`src/rtl/pkg_complex_counter.sv`:
```
// rtl/pkg_complex_counter.sv - count mode encoding shared by the counter and its users
package pkg_complex_counter;
    typedef enum logic [1:0] {
        CNT_HOLD = 2'd0,
        CNT_UP   = 2'd1,
        CNT_DOWN = 2'd2,
        CNT_LOAD = 2'd3
    } count_mode_t;
endpackage

```
`src/rtl/bounded_step_counter.sv`:
```
// rtl/bounded_step_counter.sv - step counter with runtime limits, wrap/saturate policy, event pulses
// Optional sticky event flag: define BOUNDED_CNT_STICKY_EN.
module bounded_step_counter
    import pkg_complex_counter::*;
#(
    parameter int               WIDTH   = 8,
    parameter logic [WIDTH-1:0] RST_VAL = '0
) (
    input  logic             clk,
    input  logic             rst,
    input  count_mode_t      mode,
    input  logic [WIDTH-1:0] stp,
    input  logic [WIDTH-1:0] ld,
    input  logic [WIDTH-1:0] lo_lim,
    input  logic [WIDTH-1:0] hi_lim,
    input  logic             wrap_en,
`ifdef BOUNDED_CNT_STICKY_EN
    input  logic             clr_sticky,
    output logic             evt_sticky,
`endif
    output logic [WIDTH-1:0] out,
    output logic             at_hi,
    output logic             at_lo,
    output logic             wrap_pulse,
    output logic             sat_pulse,
    output logic             cfg_err
);

    logic [WIDTH-1:0] base;
    logic [WIDTH-1:0] nxt_out;
    logic [WIDTH:0]   sum;
    logic [WIDTH:0]   diff;
    logic             nxt_wrap;
    logic             nxt_sat;

    assign at_hi   = (out == hi_lim);
    assign at_lo   = (out == lo_lim);
    assign cfg_err = (lo_lim > hi_lim);

    always_comb begin
        // Stepping starts from the nearest legal bound when out has drifted outside the range
        base = out;
        if (out < lo_lim) begin
            base = lo_lim;
        end else if (out > hi_lim) begin
            base = hi_lim;
        end
        sum      = {1'b0, base} + {1'b0, stp};
        diff     = {1'b0, base} - {1'b0, stp};
        nxt_out  = out;
        nxt_wrap = 1'b0;
        nxt_sat  = 1'b0;
        if (!cfg_err) begin
            case (mode)
                CNT_UP: begin
                    if (sum > {1'b0, hi_lim}) begin
                        if (wrap_en) begin
                            nxt_out  = lo_lim;
                            nxt_wrap = 1'b1;
                        end else begin
                            nxt_out  = hi_lim;
                            nxt_sat  = 1'b1;
                        end
                    end else begin
                        nxt_out = sum[WIDTH-1:0];
                    end
                end
                CNT_DOWN: begin
                    if (diff[WIDTH] || (diff[WIDTH-1:0] < lo_lim)) begin
                        if (wrap_en) begin
                            nxt_out  = hi_lim;
                            nxt_wrap = 1'b1;
                        end else begin
                            nxt_out  = lo_lim;
                            nxt_sat  = 1'b1;
                        end
                    end else begin
                        nxt_out = diff[WIDTH-1:0];
                    end
                end
                CNT_LOAD: begin
                    if (ld < lo_lim) begin
                        nxt_out = lo_lim;
                        nxt_sat = 1'b1;
                    end else if (ld > hi_lim) begin
                        nxt_out = hi_lim;
                        nxt_sat = 1'b1;
                    end else begin
                        nxt_out = ld;
                    end
                end
                default: begin
                    nxt_out = out;
                end
            endcase
        end
    end

    always_ff @(posedge clk) begin
        if (rst) begin
            out        <= RST_VAL;
            wrap_pulse <= 1'b0;
            sat_pulse  <= 1'b0;
        end else begin
            out        <= nxt_out;
            wrap_pulse <= nxt_wrap;
            sat_pulse  <= nxt_sat;
        end
    end

`ifdef BOUNDED_CNT_STICKY_EN
    always_ff @(posedge clk) begin
        if (rst) begin
            evt_sticky <= 1'b0;
        end else if (nxt_wrap || nxt_sat) begin
            evt_sticky <= 1'b1;
        end else if (clr_sticky) begin
            evt_sticky <= 1'b0;
        end
    end
`endif

endmodule

```
`config.mk`:
```
export PLATFORM = ihp-sg13g2
export DESIGN_NAME = bounded_step_counter
export DESIGN_NICKNAME = d
export VERILOG_FILES = /design/src/rtl/pkg_complex_counter.sv /design/src/rtl/bounded_step_counter.sv
export SDC_FILE = /design/constraint.sdc
export NUM_CORES = 1
export LEC_CHECK = 0
export BUFFER_PORTS_ARGS = -buffer_cell sg13g2_buf_2
export CAP_MARGIN = 30
export CORE_MARGIN = 35
export CORE_UTILIZATION = 63
export CTS_CLUSTER_SIZE = 5
export DETAILED_ROUTE_END_ITERATION = 10
export GPL_ROUTABILITY_DRIVEN = 0
export PLACE_DENSITY = 0.84
export SYNTH_ARGS = -nofsm -noshare
export SYNTH_HDL_FRONTEND = slang
export SYNTH_SLANG_ARGS = --single-unit
```
`constraint.sdc`:
```
create_clock -name clk -period 4.4 [get_ports clk]
set_input_delay 0.22 -clock clk [delete_from_list [all_inputs] [get_ports clk]]
set_output_delay 0.22 -clock clk [all_outputs]
set_load 0.005 [all_outputs]
```
==> metrics, run 1 <==
setup slack after layout=approximately 0.23 ns; Hold Vio Cnt, Final=0; most common flop cell mapped by yosys=dfrbpq_1; Avg Cell Area, Syn=~11 um2; pins over their fanout limit=0; setup tns final=0 ns; Critical Path End Type=register; Max-Cap Viols=0; total global routing overflow=0; clock-pin transition on the worst setup and hold timing paths=~0.040 ns; FP Rows=25; Worst-Skew Late Latency=0.17 ns; Final Non-Filler Cells=628; Taps Inserted=0; Synth Register Bits=10; DP Worst Slack=0.259 ns; post-DP HPWL=15.1 mm; share of cells above drive strength 1=10.5%; RSZ-0062 raised after global routing=false; post-route cell area=6520 um2; post-route ant nets=0; Die Area=28800 um2; fill count=528; nets=667; Seq/Total Area, Yosys=7.85%; Power Total=0.715 mW; WL/cell=between 20 and 30 um; 1st-pass router iterations=5; final period utilization=a little over nine tenths; worst-margin pin slew=0.484 ns; postcts setup bufs=0; clk root buf=buf_4; peak supply drop=2090 uV; H-tree depth=1; Area after DPL=6460 um2; Inst Count DP=623; Max Slew Vio Count=0; post-route DRC violation count=0; Slew HR=80.7%; Area growth, synth to finish=4.33%; Critical Path RT=4.41 ns; Hold Path Depth=3; fmax=240 MHz; worst-path maximum fanout=8; Layout Skew=0.00165 ns; reg2reg path depth=22; I/O pin count=50; P_leak=204 nW; CTS tree=built; synth warn=1; unique cell type count in the Yosys netlist=36; Period minus WS final=4.17 ns; CTS Buffer Depth=2; post-synthesis cell area=6250 um2; outcome=finished clean; P per Cell Area=110 nW/um2; Setup CP Type=reg2reg; clock sinks=10; # setup viols final=0; largest net degree at the start of global routing=9; Initial Utilization=66.5%; DR iter-0 viols=581; Synth Instances=approximately 600; initial antenna violation count=0; die width=170 um; worst hold path type=in2reg; die height=approximately 170 um; hold_ws=0.259 ns; CTS buffer count=3; vias in the first global route=4231; via/cell ratio=7.59; Antenna Cells=0; routed via count=4768; IO Port Bufs=49; Data arrival, critical path=4.18 ns; first-pass GRT wire length=around 28 mm; hold_buf cts=0; CP Launch Type=register; Global Route Usage Sum=7.97%; WL final=18.2 mm; total core area=9390 um2; PostCTS Resize Cnt=0; fin util=a little over two thirds
cells by family (layout without fill, tap and decap cells):
family,Yosys count,after routing,share of synthesized area [%]
AOI/OAI and AO/OA,190,190,33.1
xor gates and xnor gates,20,20,4.65
buffers and inverters,93,128,12.3
DFF,10,10,7.85
muxes,26,26,7.61
other,1,10,0.116
and+or+nand+nor,244,244,34.4
metal layers:
metal	GRT usage, %	wire, um
Metal2	19.5	7710
Metal3	12.6	7950
Metal4	0.520	2340
Metal5	0	150
critical path, cell delays in order, from the launching register on:
cell,delay (ns)
dfrbpq_1,0.23
buf_1,0.14
nand2b_1,0.09
and2_1,0.17
and4_1,0.13
a221oi_1,0.42
buf_1,0.27
buf_2,0.16
nor2_1,0.07
a21oi_2,0.07
a221oi_1,0.15
o21ai_1,0.25
mux2_1,0.22
or3_1,0.18
a21oi_1,0.12
a22oi_1,0.08
or4_1,0.21
a22oi_1,0.26
buf_1,0.26
nand2_1,0.12
nor2_1,0.10
a221oi_1,0.12
a221oi_1,0.19
registers in the layout, summed over array words and instances, names as in the netlist:
register / cells
wrap_pulse: 1
out: 8
sat_pulse: 1
cell usage in the layout, fill, tap and decap left out, types with 14 or more instances in the layout:
cell type  netlist  routed
a22oi_1         26      26
mux2_1          24      24
nand2b_1        31      31
nor2_1          54      54
a221oi_1        37      37
inv_1           40      40
buf_1           24      34
a21o_1          21      21
nand2_1         62      62
and2_1          14      14
a21oi_1         41      41
nand3_1         18      18
xnor2_1         15      15
o21ai_1         61      61
buf_2           17      51
synth_stat cells (all sizes together) (15+ instances only):
cell type | n | area [um2]
nand2 | 64 | 472
o21ai | 61 | 553
nor2 | 54 | 392
buf | 53 | 548
a21oi | 45 | 430
inv | 40 | 218
a221oi | 37 | 537
nand2b | 31 | 281
a22oi | 26 | 282
mux2 | 26 | 475
a21o | 21 | 267
nand3 | 18 | 163
xnor2 | 15 | 218
power breakdown:
| part | internal [mW] | total [mW] | switching [mW] |
|---|---|---|---|
| Sequential | 0.136 | 0.148 | 0.0118 |
| Clock | 0.0251 | 0.0468 | 0.0216 |
| Combinational | 0.203 | 0.520 | 0.317 |
worst paths after layout:
check                            endpoint  slack [ns]  startpoint
worst min-delay path            sat_pulse        0.26         rst
worst max register to register     out[2]        0.23      out[7]
worst max-delay path               out[2]        0.23      out[7]
worst min register to register     out[7]        0.35      out[7]
layout make-up:
cell class	count	area, um2	share of cell area [%]
multi-input combinational	480	4980	76.5
timing repair buffer	85	709	10.9
sequential	10	490	7.52
inverter	40	218	3.34
tie	10	72.6	1.11
clock buffer	3	43.5	0.668
Note: power is estimated with default switching activity, not from simulation.
==> run 2, diff against run 1 <==
--- a/config.mk
+++ b/config.mk
@@ -12,7 +12,7 @@
 export CTS_CLUSTER_SIZE = 5
 export DETAILED_ROUTE_END_ITERATION = 10
 export GPL_ROUTABILITY_DRIVEN = 0
-export PLACE_DENSITY = 0.84
+export PLACE_DENSITY = 0.89
 export SYNTH_ARGS = -nofsm -noshare
 export SYNTH_HDL_FRONTEND = slang
 export SYNTH_SLANG_ARGS = --single-unit
==> run 2 against run 1 <==
- combinational power grew 2%
- sequential cell count is the same
- sequential power is essentially flat
- maximum frequency grew 1.0%
- routed wire length grew 0.67%
- largest power group unchanged
- highest routed layer unchanged
==> metrics, run 2 (synthesis results as in run 1) <==
Period minus WS final=4.13 ns (-0.0414 ns); H-tree depth=1 (unchanged); 1st-pass router iterations=5 (unchanged); Global Route Usage Sum=7.97% (unchanged); Max Slew Vio Count=0 (unchanged); Worst-Skew Late Latency=0.17 ns (about the same); P_leak=207 nW (+1.5%); worst-margin pin slew=0.421 ns (-0.0629 ns); pins over their fanout limit=0 (unchanged); Biggest register=out; Area growth, synth to finish=4.79%; Metal4 track demand over resource=0.505% (-0.015 points); via/cell ratio=7.65 (+0.75%); Taps Inserted=0 (unchanged); initial antenna violation count=0 (unchanged); CP Launch Type=register; WL final=18.3 mm (+0.67%); clock sinks=10 (unchanged); Max-Cap Viols=0 (unchanged); Critical Path End Type=register; post-DP HPWL=15.0 mm (-0.91%); fmax=242 MHz (+1.0%); commonest non-fill, non-tap cells in the layout=62 x nand2_1, 61 x o21ai_1, 54 x nor2_1; # setup viols final=0 (unchanged); IO Port Bufs=49 (unchanged); GRT Metal3 Usage=12.1% (-0.56 points); commonest non-fill, non-tap cell in the layout=nand2_1; worst-path maximum fanout=7 (-1); die height=170 um (unchanged); die width=170 um (unchanged); routed via count=4819 (+1.1%); setup slack after layout=0.275 ns (+0.0414 ns); I/O pin count=50 (unchanged); Setup CP Type=reg2reg; largest net degree at the start of global routing=9 (unchanged); worst hold path type=in2reg; vias in the first global route=4248 (+0.40%); fill count=512 (-3.0%); FP Rows=25 (unchanged); top flop regs=out x8, sat_pulse x1, wrap_pulse x1; peak supply drop=2560 uV (+22%); post-route DRC violation count=0 (unchanged); CTS tree=built; Power Total=0.720 mW (+0.69%); total core area=9390 um2 (unchanged); gr busiest metal=Metal2; post-route ant nets=0 (unchanged); max FFs per register=8 (unchanged); DR iter-0 viols=401 (-31%); Data arrival, critical path=4.16 ns (-0.02 ns); PostCTS Resize Cnt=0 (unchanged); hold_ws=0.258 ns (-0.00151 ns); outcome=finished clean; total global routing overflow=0 (unchanged); P per Cell Area=110 nW/um2 (+0.25%); Metal2 GRT Util=19.8% (+0.31 points); WL/cell=29.0 um (+0.35%); share of cells above drive strength 1=10.5% (-0.033 points); clock-pin transition on the worst setup and hold timing paths=0.04 ns (about the same); first-pass GRT wire length=27.6 mm (+0.18%); Antenna Cells=0 (unchanged); clk root buf=buf_4; Slew HR=83.2% (+2.5 points); nets=669 (+0.30%); Hold Vio Cnt, Final=0 (unchanged); Critical Path RT=4.43 ns (+0.02 ns); Initial Utilization=66.5% (unchanged); CTS buffer count=3 (unchanged); Layout Skew=0.000934 ns (-0.000719 ns); CTS Buffer Depth=2 (unchanged); final period utilization=93.8% (-0.94 points); DP Worst Slack=0.151 ns (-0.108 ns); Die Area=28800 um2 (unchanged)
## run 2: final timing paths
path | startpoint | endpoint | slack (ns) | depth (start not counted)
setup reg to reg | out[2] | out[2] | 0.27 | 21
setup / recovery | out[2] | out[2] | 0.27 | 21
hold / removal | rst | sat_pulse | 0.26 | 3
hold reg to reg | out[4] | out[4] | 0.45 | 2
## run 2: layer usage
metal | share of wire, % | routed length (um) | vias to the layer above
Metal5 | 2.0 | 369 | -
Metal4 | 13 | 2320 | 27
Metal3 | 42 | 7750 | 429
Metal2 | 43 | 7840 | 2193
Metal1 | - | - | 2170
## run 2: cell type report
class | instances | area (um2) | share of cell area (%)
inverter | 40 | 218 | 3.33
tie | 10 | 72.6 | 1.11
clock buffer | 3 | 43.5 | 0.665
sequential | 10 | 490 | 7.49
timing repair buffer | 87 | 738 | 11.3
multi-input combinational | 480 | 4980 | 76.1
## run 2: report_power, final
part	total [mW]	internal, mW	switching [mW]
logic	0.528	0.208	0.319
registers	0.148	0.136	0.0119
clock network	0.0441	0.0250	0.0190
total	0.720	0.369	0.350
## run 2: stage by stage
step	util, %	std cells	instance area, um2	TNS (ns)
6_report	69.7	630	6540	0
5_1_grt	69.7	630	6540	-0.0128
4_1_cts	69.3	627	6500	0
3_5_place_dp	68.8	624	6460	0
3_3_place_gp	68.8	624	6460	0
2_1_floorplan	-	593	6310	0
## run 2: timing repair
| action | CTS | global route |
|---|---|---|
| setup buffers | 0 | 3 |
| hold buffers | 0 | 0 |
| setup endpoints to repair | 0 | 9 |
## run 2: critical path, stage by stage, from the launching register on
cell      delay, ns
dfrbpq_1       0.28
xnor2_1        0.13
and4_2         0.22
a221oi_1       0.11
a221oi_1       0.33
buf_1          0.20
buf_1          0.17
mux2_2         0.17
a21oi_2        0.07
a221oi_1       0.30
o21ai_1        0.27
a22oi_1        0.15
nand2_2        0.10
xnor2_1        0.16
a21o_1         0.15
or4_1          0.17
a22oi_1        0.21
buf_1          0.18
buf_1          0.16
mux2_1         0.18
a221oi_1       0.16
a221oi_1       0.11
==> run 3, diff against run 2 <==
--- a/config.mk
+++ b/config.mk
@@ -7,7 +7,6 @@
 export LEC_CHECK = 0
 export BUFFER_PORTS_ARGS = -buffer_cell sg13g2_buf_2
 export CAP_MARGIN = 30
-export CORE_MARGIN = 35
 export CORE_UTILIZATION = 63
 export CTS_CLUSTER_SIZE = 5
 export DETAILED_ROUTE_END_ITERATION = 10
==> run 3 against run 2 <==
- critical path type unchanged
- register-to-register slack gained 0.08 ns
- non-clock buffer count shrank 1
- die area shrank 37%
- total power shrank 1.6%
- highest routed layer unchanged
- final cell count shrank 0.16%
- via count shrank 2.7%
- clock power shrank 4%
- count of clock-buffer cells in the layout is the same
- sequential cell count is the same
- sequential share of layout area is essentially flat
- routed wire length shrank 8.7%
==> metrics, run 3 (synthesis results as in run 1) <==
outcome=finished clean; Global Route Usage Sum=12.1% (+4.2 points); commonest non-fill, non-tap cell in the layout=nand2_1; I/O pin count=50 (unchanged); fill count=494 (-3.5%); setup tns final=0 ns (unchanged); CP Launch Type=register; post-DP HPWL=13.7 mm (-8.7%); nets=668 (-0.15%); Data arrival, critical path=4.06 ns (-0.10 ns); RSZ-0062 raised after global routing=false; CTS tree=built; Worst path slowest cell=a221oi_1; Setup crit start=out[7]; Period minus WS final=4.04 ns (-0.0844 ns); worst hold path type=in2reg; peak supply drop=3220 uV (+26%); WL final=16.7 mm (-8.7%); die height=135 um (-21%); total global routing overflow=0 (unchanged); Taps Inserted=0 (unchanged); Inst Count DP=622 (-0.32%); final period utilization=91.8% (-1.9 points); max FFs per register=8 (unchanged); Final Non-Filler Cells=629 (-0.16%); Antenna Cells=0 (unchanged); Hold Vio Cnt, Final=0 (unchanged); CTS Buffer Depth=2 (unchanged); worst-margin pin slew=0.426 ns (+0.00474 ns); fmax=247 MHz (+2.1%); largest net degree at the start of global routing=9 (unchanged); routed via count=4689 (-2.7%); P per Cell Area=109 nW/um2 (-1.3%); Setup CP Type=reg2reg; PostCTS Resize Cnt=0 (unchanged); Layout Skew=0.000949 ns (+0.0000151 ns); post-route cell area=6520 um2 (-0.36%); hold_ws=0.259 ns (+0.00149 ns); top flop regs=out x8, sat_pulse x1, wrap_pulse x1; Crit path max-delay family=compound AO/OA/AOI/OAI gates; worst hold start=rst; clk root buf=buf_4; share of cells above drive strength 1=10.3% (-0.14 points); Die Area=18100 um2 (-37%); DR iter-0 viols=529 (+32%); Initial Utilization=66.8% (+0.32 points); 1st-pass router iterations=5 (unchanged); FF-to-FF Start=out[7]; post-route DRC violation count=0 (unchanged); Biggest register=out; commonest non-fill, non-tap cells in the layout=62 x nand2_1, 61 x o21ai_1, 54 x nor2_1; IO Port Bufs=49 (unchanged); Slew HR=83.0% (-0.19 points); Worst-Skew Late Latency=0.16 ns (about the same); Critical Path End Type=register; WL/cell=26.5 um (-8.6%); Worst Path Buf+Inv=4 (unchanged); clock-pin transition on the worst setup and hold timing paths=0.04 ns (about the same); hold_buf cts=0 (unchanged); Critical Path RT=4.42 ns (about the same); die width=135 um (-21%); Max-Cap Viols=0 (unchanged); clock sinks=10 (unchanged); Area after DPL=6450 um2 (-0.22%); initial antenna violation count=0 (unchanged); P_leak=206 nW (-0.36%); CTS buffer count=3 (unchanged); FP Rows=25 (unchanged); pins over their fanout limit=0 (unchanged); vias in the first global route=4190 (-1.4%); worst-path maximum fanout=8 (+1); total core area=9340 um2 (-0.48%); max incr delay on CP=0.38 ns (+0.05 ns); post-route ant nets=0 (unchanged); Max Slew Vio Count=0 (unchanged); first-pass GRT wire length=25.9 mm (-6.2%); Area growth, synth to finish=4.42%; H-tree depth=1 (unchanged); crit-path cells=buf_1 -> nand2b_1 -> and2_1 -> and4_1 -> a221oi_1 -> buf_1 -> buf_1 -> nor2_1 -> a21oi_2 -> a221oi_1 -> o21ai_1 -> mux2_1 -> or3_1 -> a21oi_1 -> a22oi_1 -> or4_1 -> a22oi_1 -> buf_1 -> mux2_1 -> o21ai_1 -> a221oi_1 -> a221oi_1; # setup viols final=0 (unchanged); via/cell ratio=7.45 (-2.5%)
## run 3: changes by cell type in the layout (fill, tap and decap cells not counted)
cell | before | now
buf_8 | 1 | 0
## run 3: layer usage
metal	GRT usage [%]	wire [um]	vias to the layer above	part of all wire (%)
Metal1	-	-	2165	-
Metal4	0.753	1950	17	12
Metal5	0	92	-	0.55
Metal3	18.7	7270	407	44
Metal2	30.5	7380	2100	44
## run 3: worst min-delay path: cells and delay by family
family	cells	cell delay, ns
AND/OR/NAND/NOR	1	0.08
buffers and inverters	1	0.06
AO/OA/AOI/OAI	1	0.03
## run 3: final cells by class
type	instances	area [um2]	area share (%)
Clock buffer	3	43.5	0.668
Inverter	40	218	3.34
Multi-Input combinational cell	480	4980	76.4
Sequential cell	10	490	7.51
Tie cell	10	72.6	1.11
Timing Repair Buffer	86	715	11.0
## run 3: report_power, final
part / internal (mW) / switching (mW)
Clock: 0.0249 / 0.0173
Sequential: 0.136 / 0.0114
Combinational: 0.203 / 0.315
Total: 0.364 / 0.344
## run 3: final timing paths
| kind | cells after the start | endpoint | slack (ns) |
|---|---|---|---|
| hold / removal | 3 | sat_pulse | 0.26 |
| hold reg to reg | 2 | out[7] | 0.32 |
| setup / recovery | 22 | out[4] | 0.36 |
| setup reg to reg | 22 | out[4] | 0.36 |
## run 3: timing repair
action,CTS,global route
endpoints found under the hold margin,0,0
setup buffers,0,4
setup endpoints to repair,0,4
## run 3: stage by stage
stage / utilization (%) / total power [mW] / worst slack (ns)
after global routing: 69.8 / 0.755 / 0.0678
after floorplan: - / 0.546 / 1.29
after CTS: 69.5 / 0.689 / 0.348
after detailed placement: 69.0 / 0.644 / 0.367
final: 69.8 / 0.708 / 0.359
after global placement: 69.0 / 0.628 / 0.486
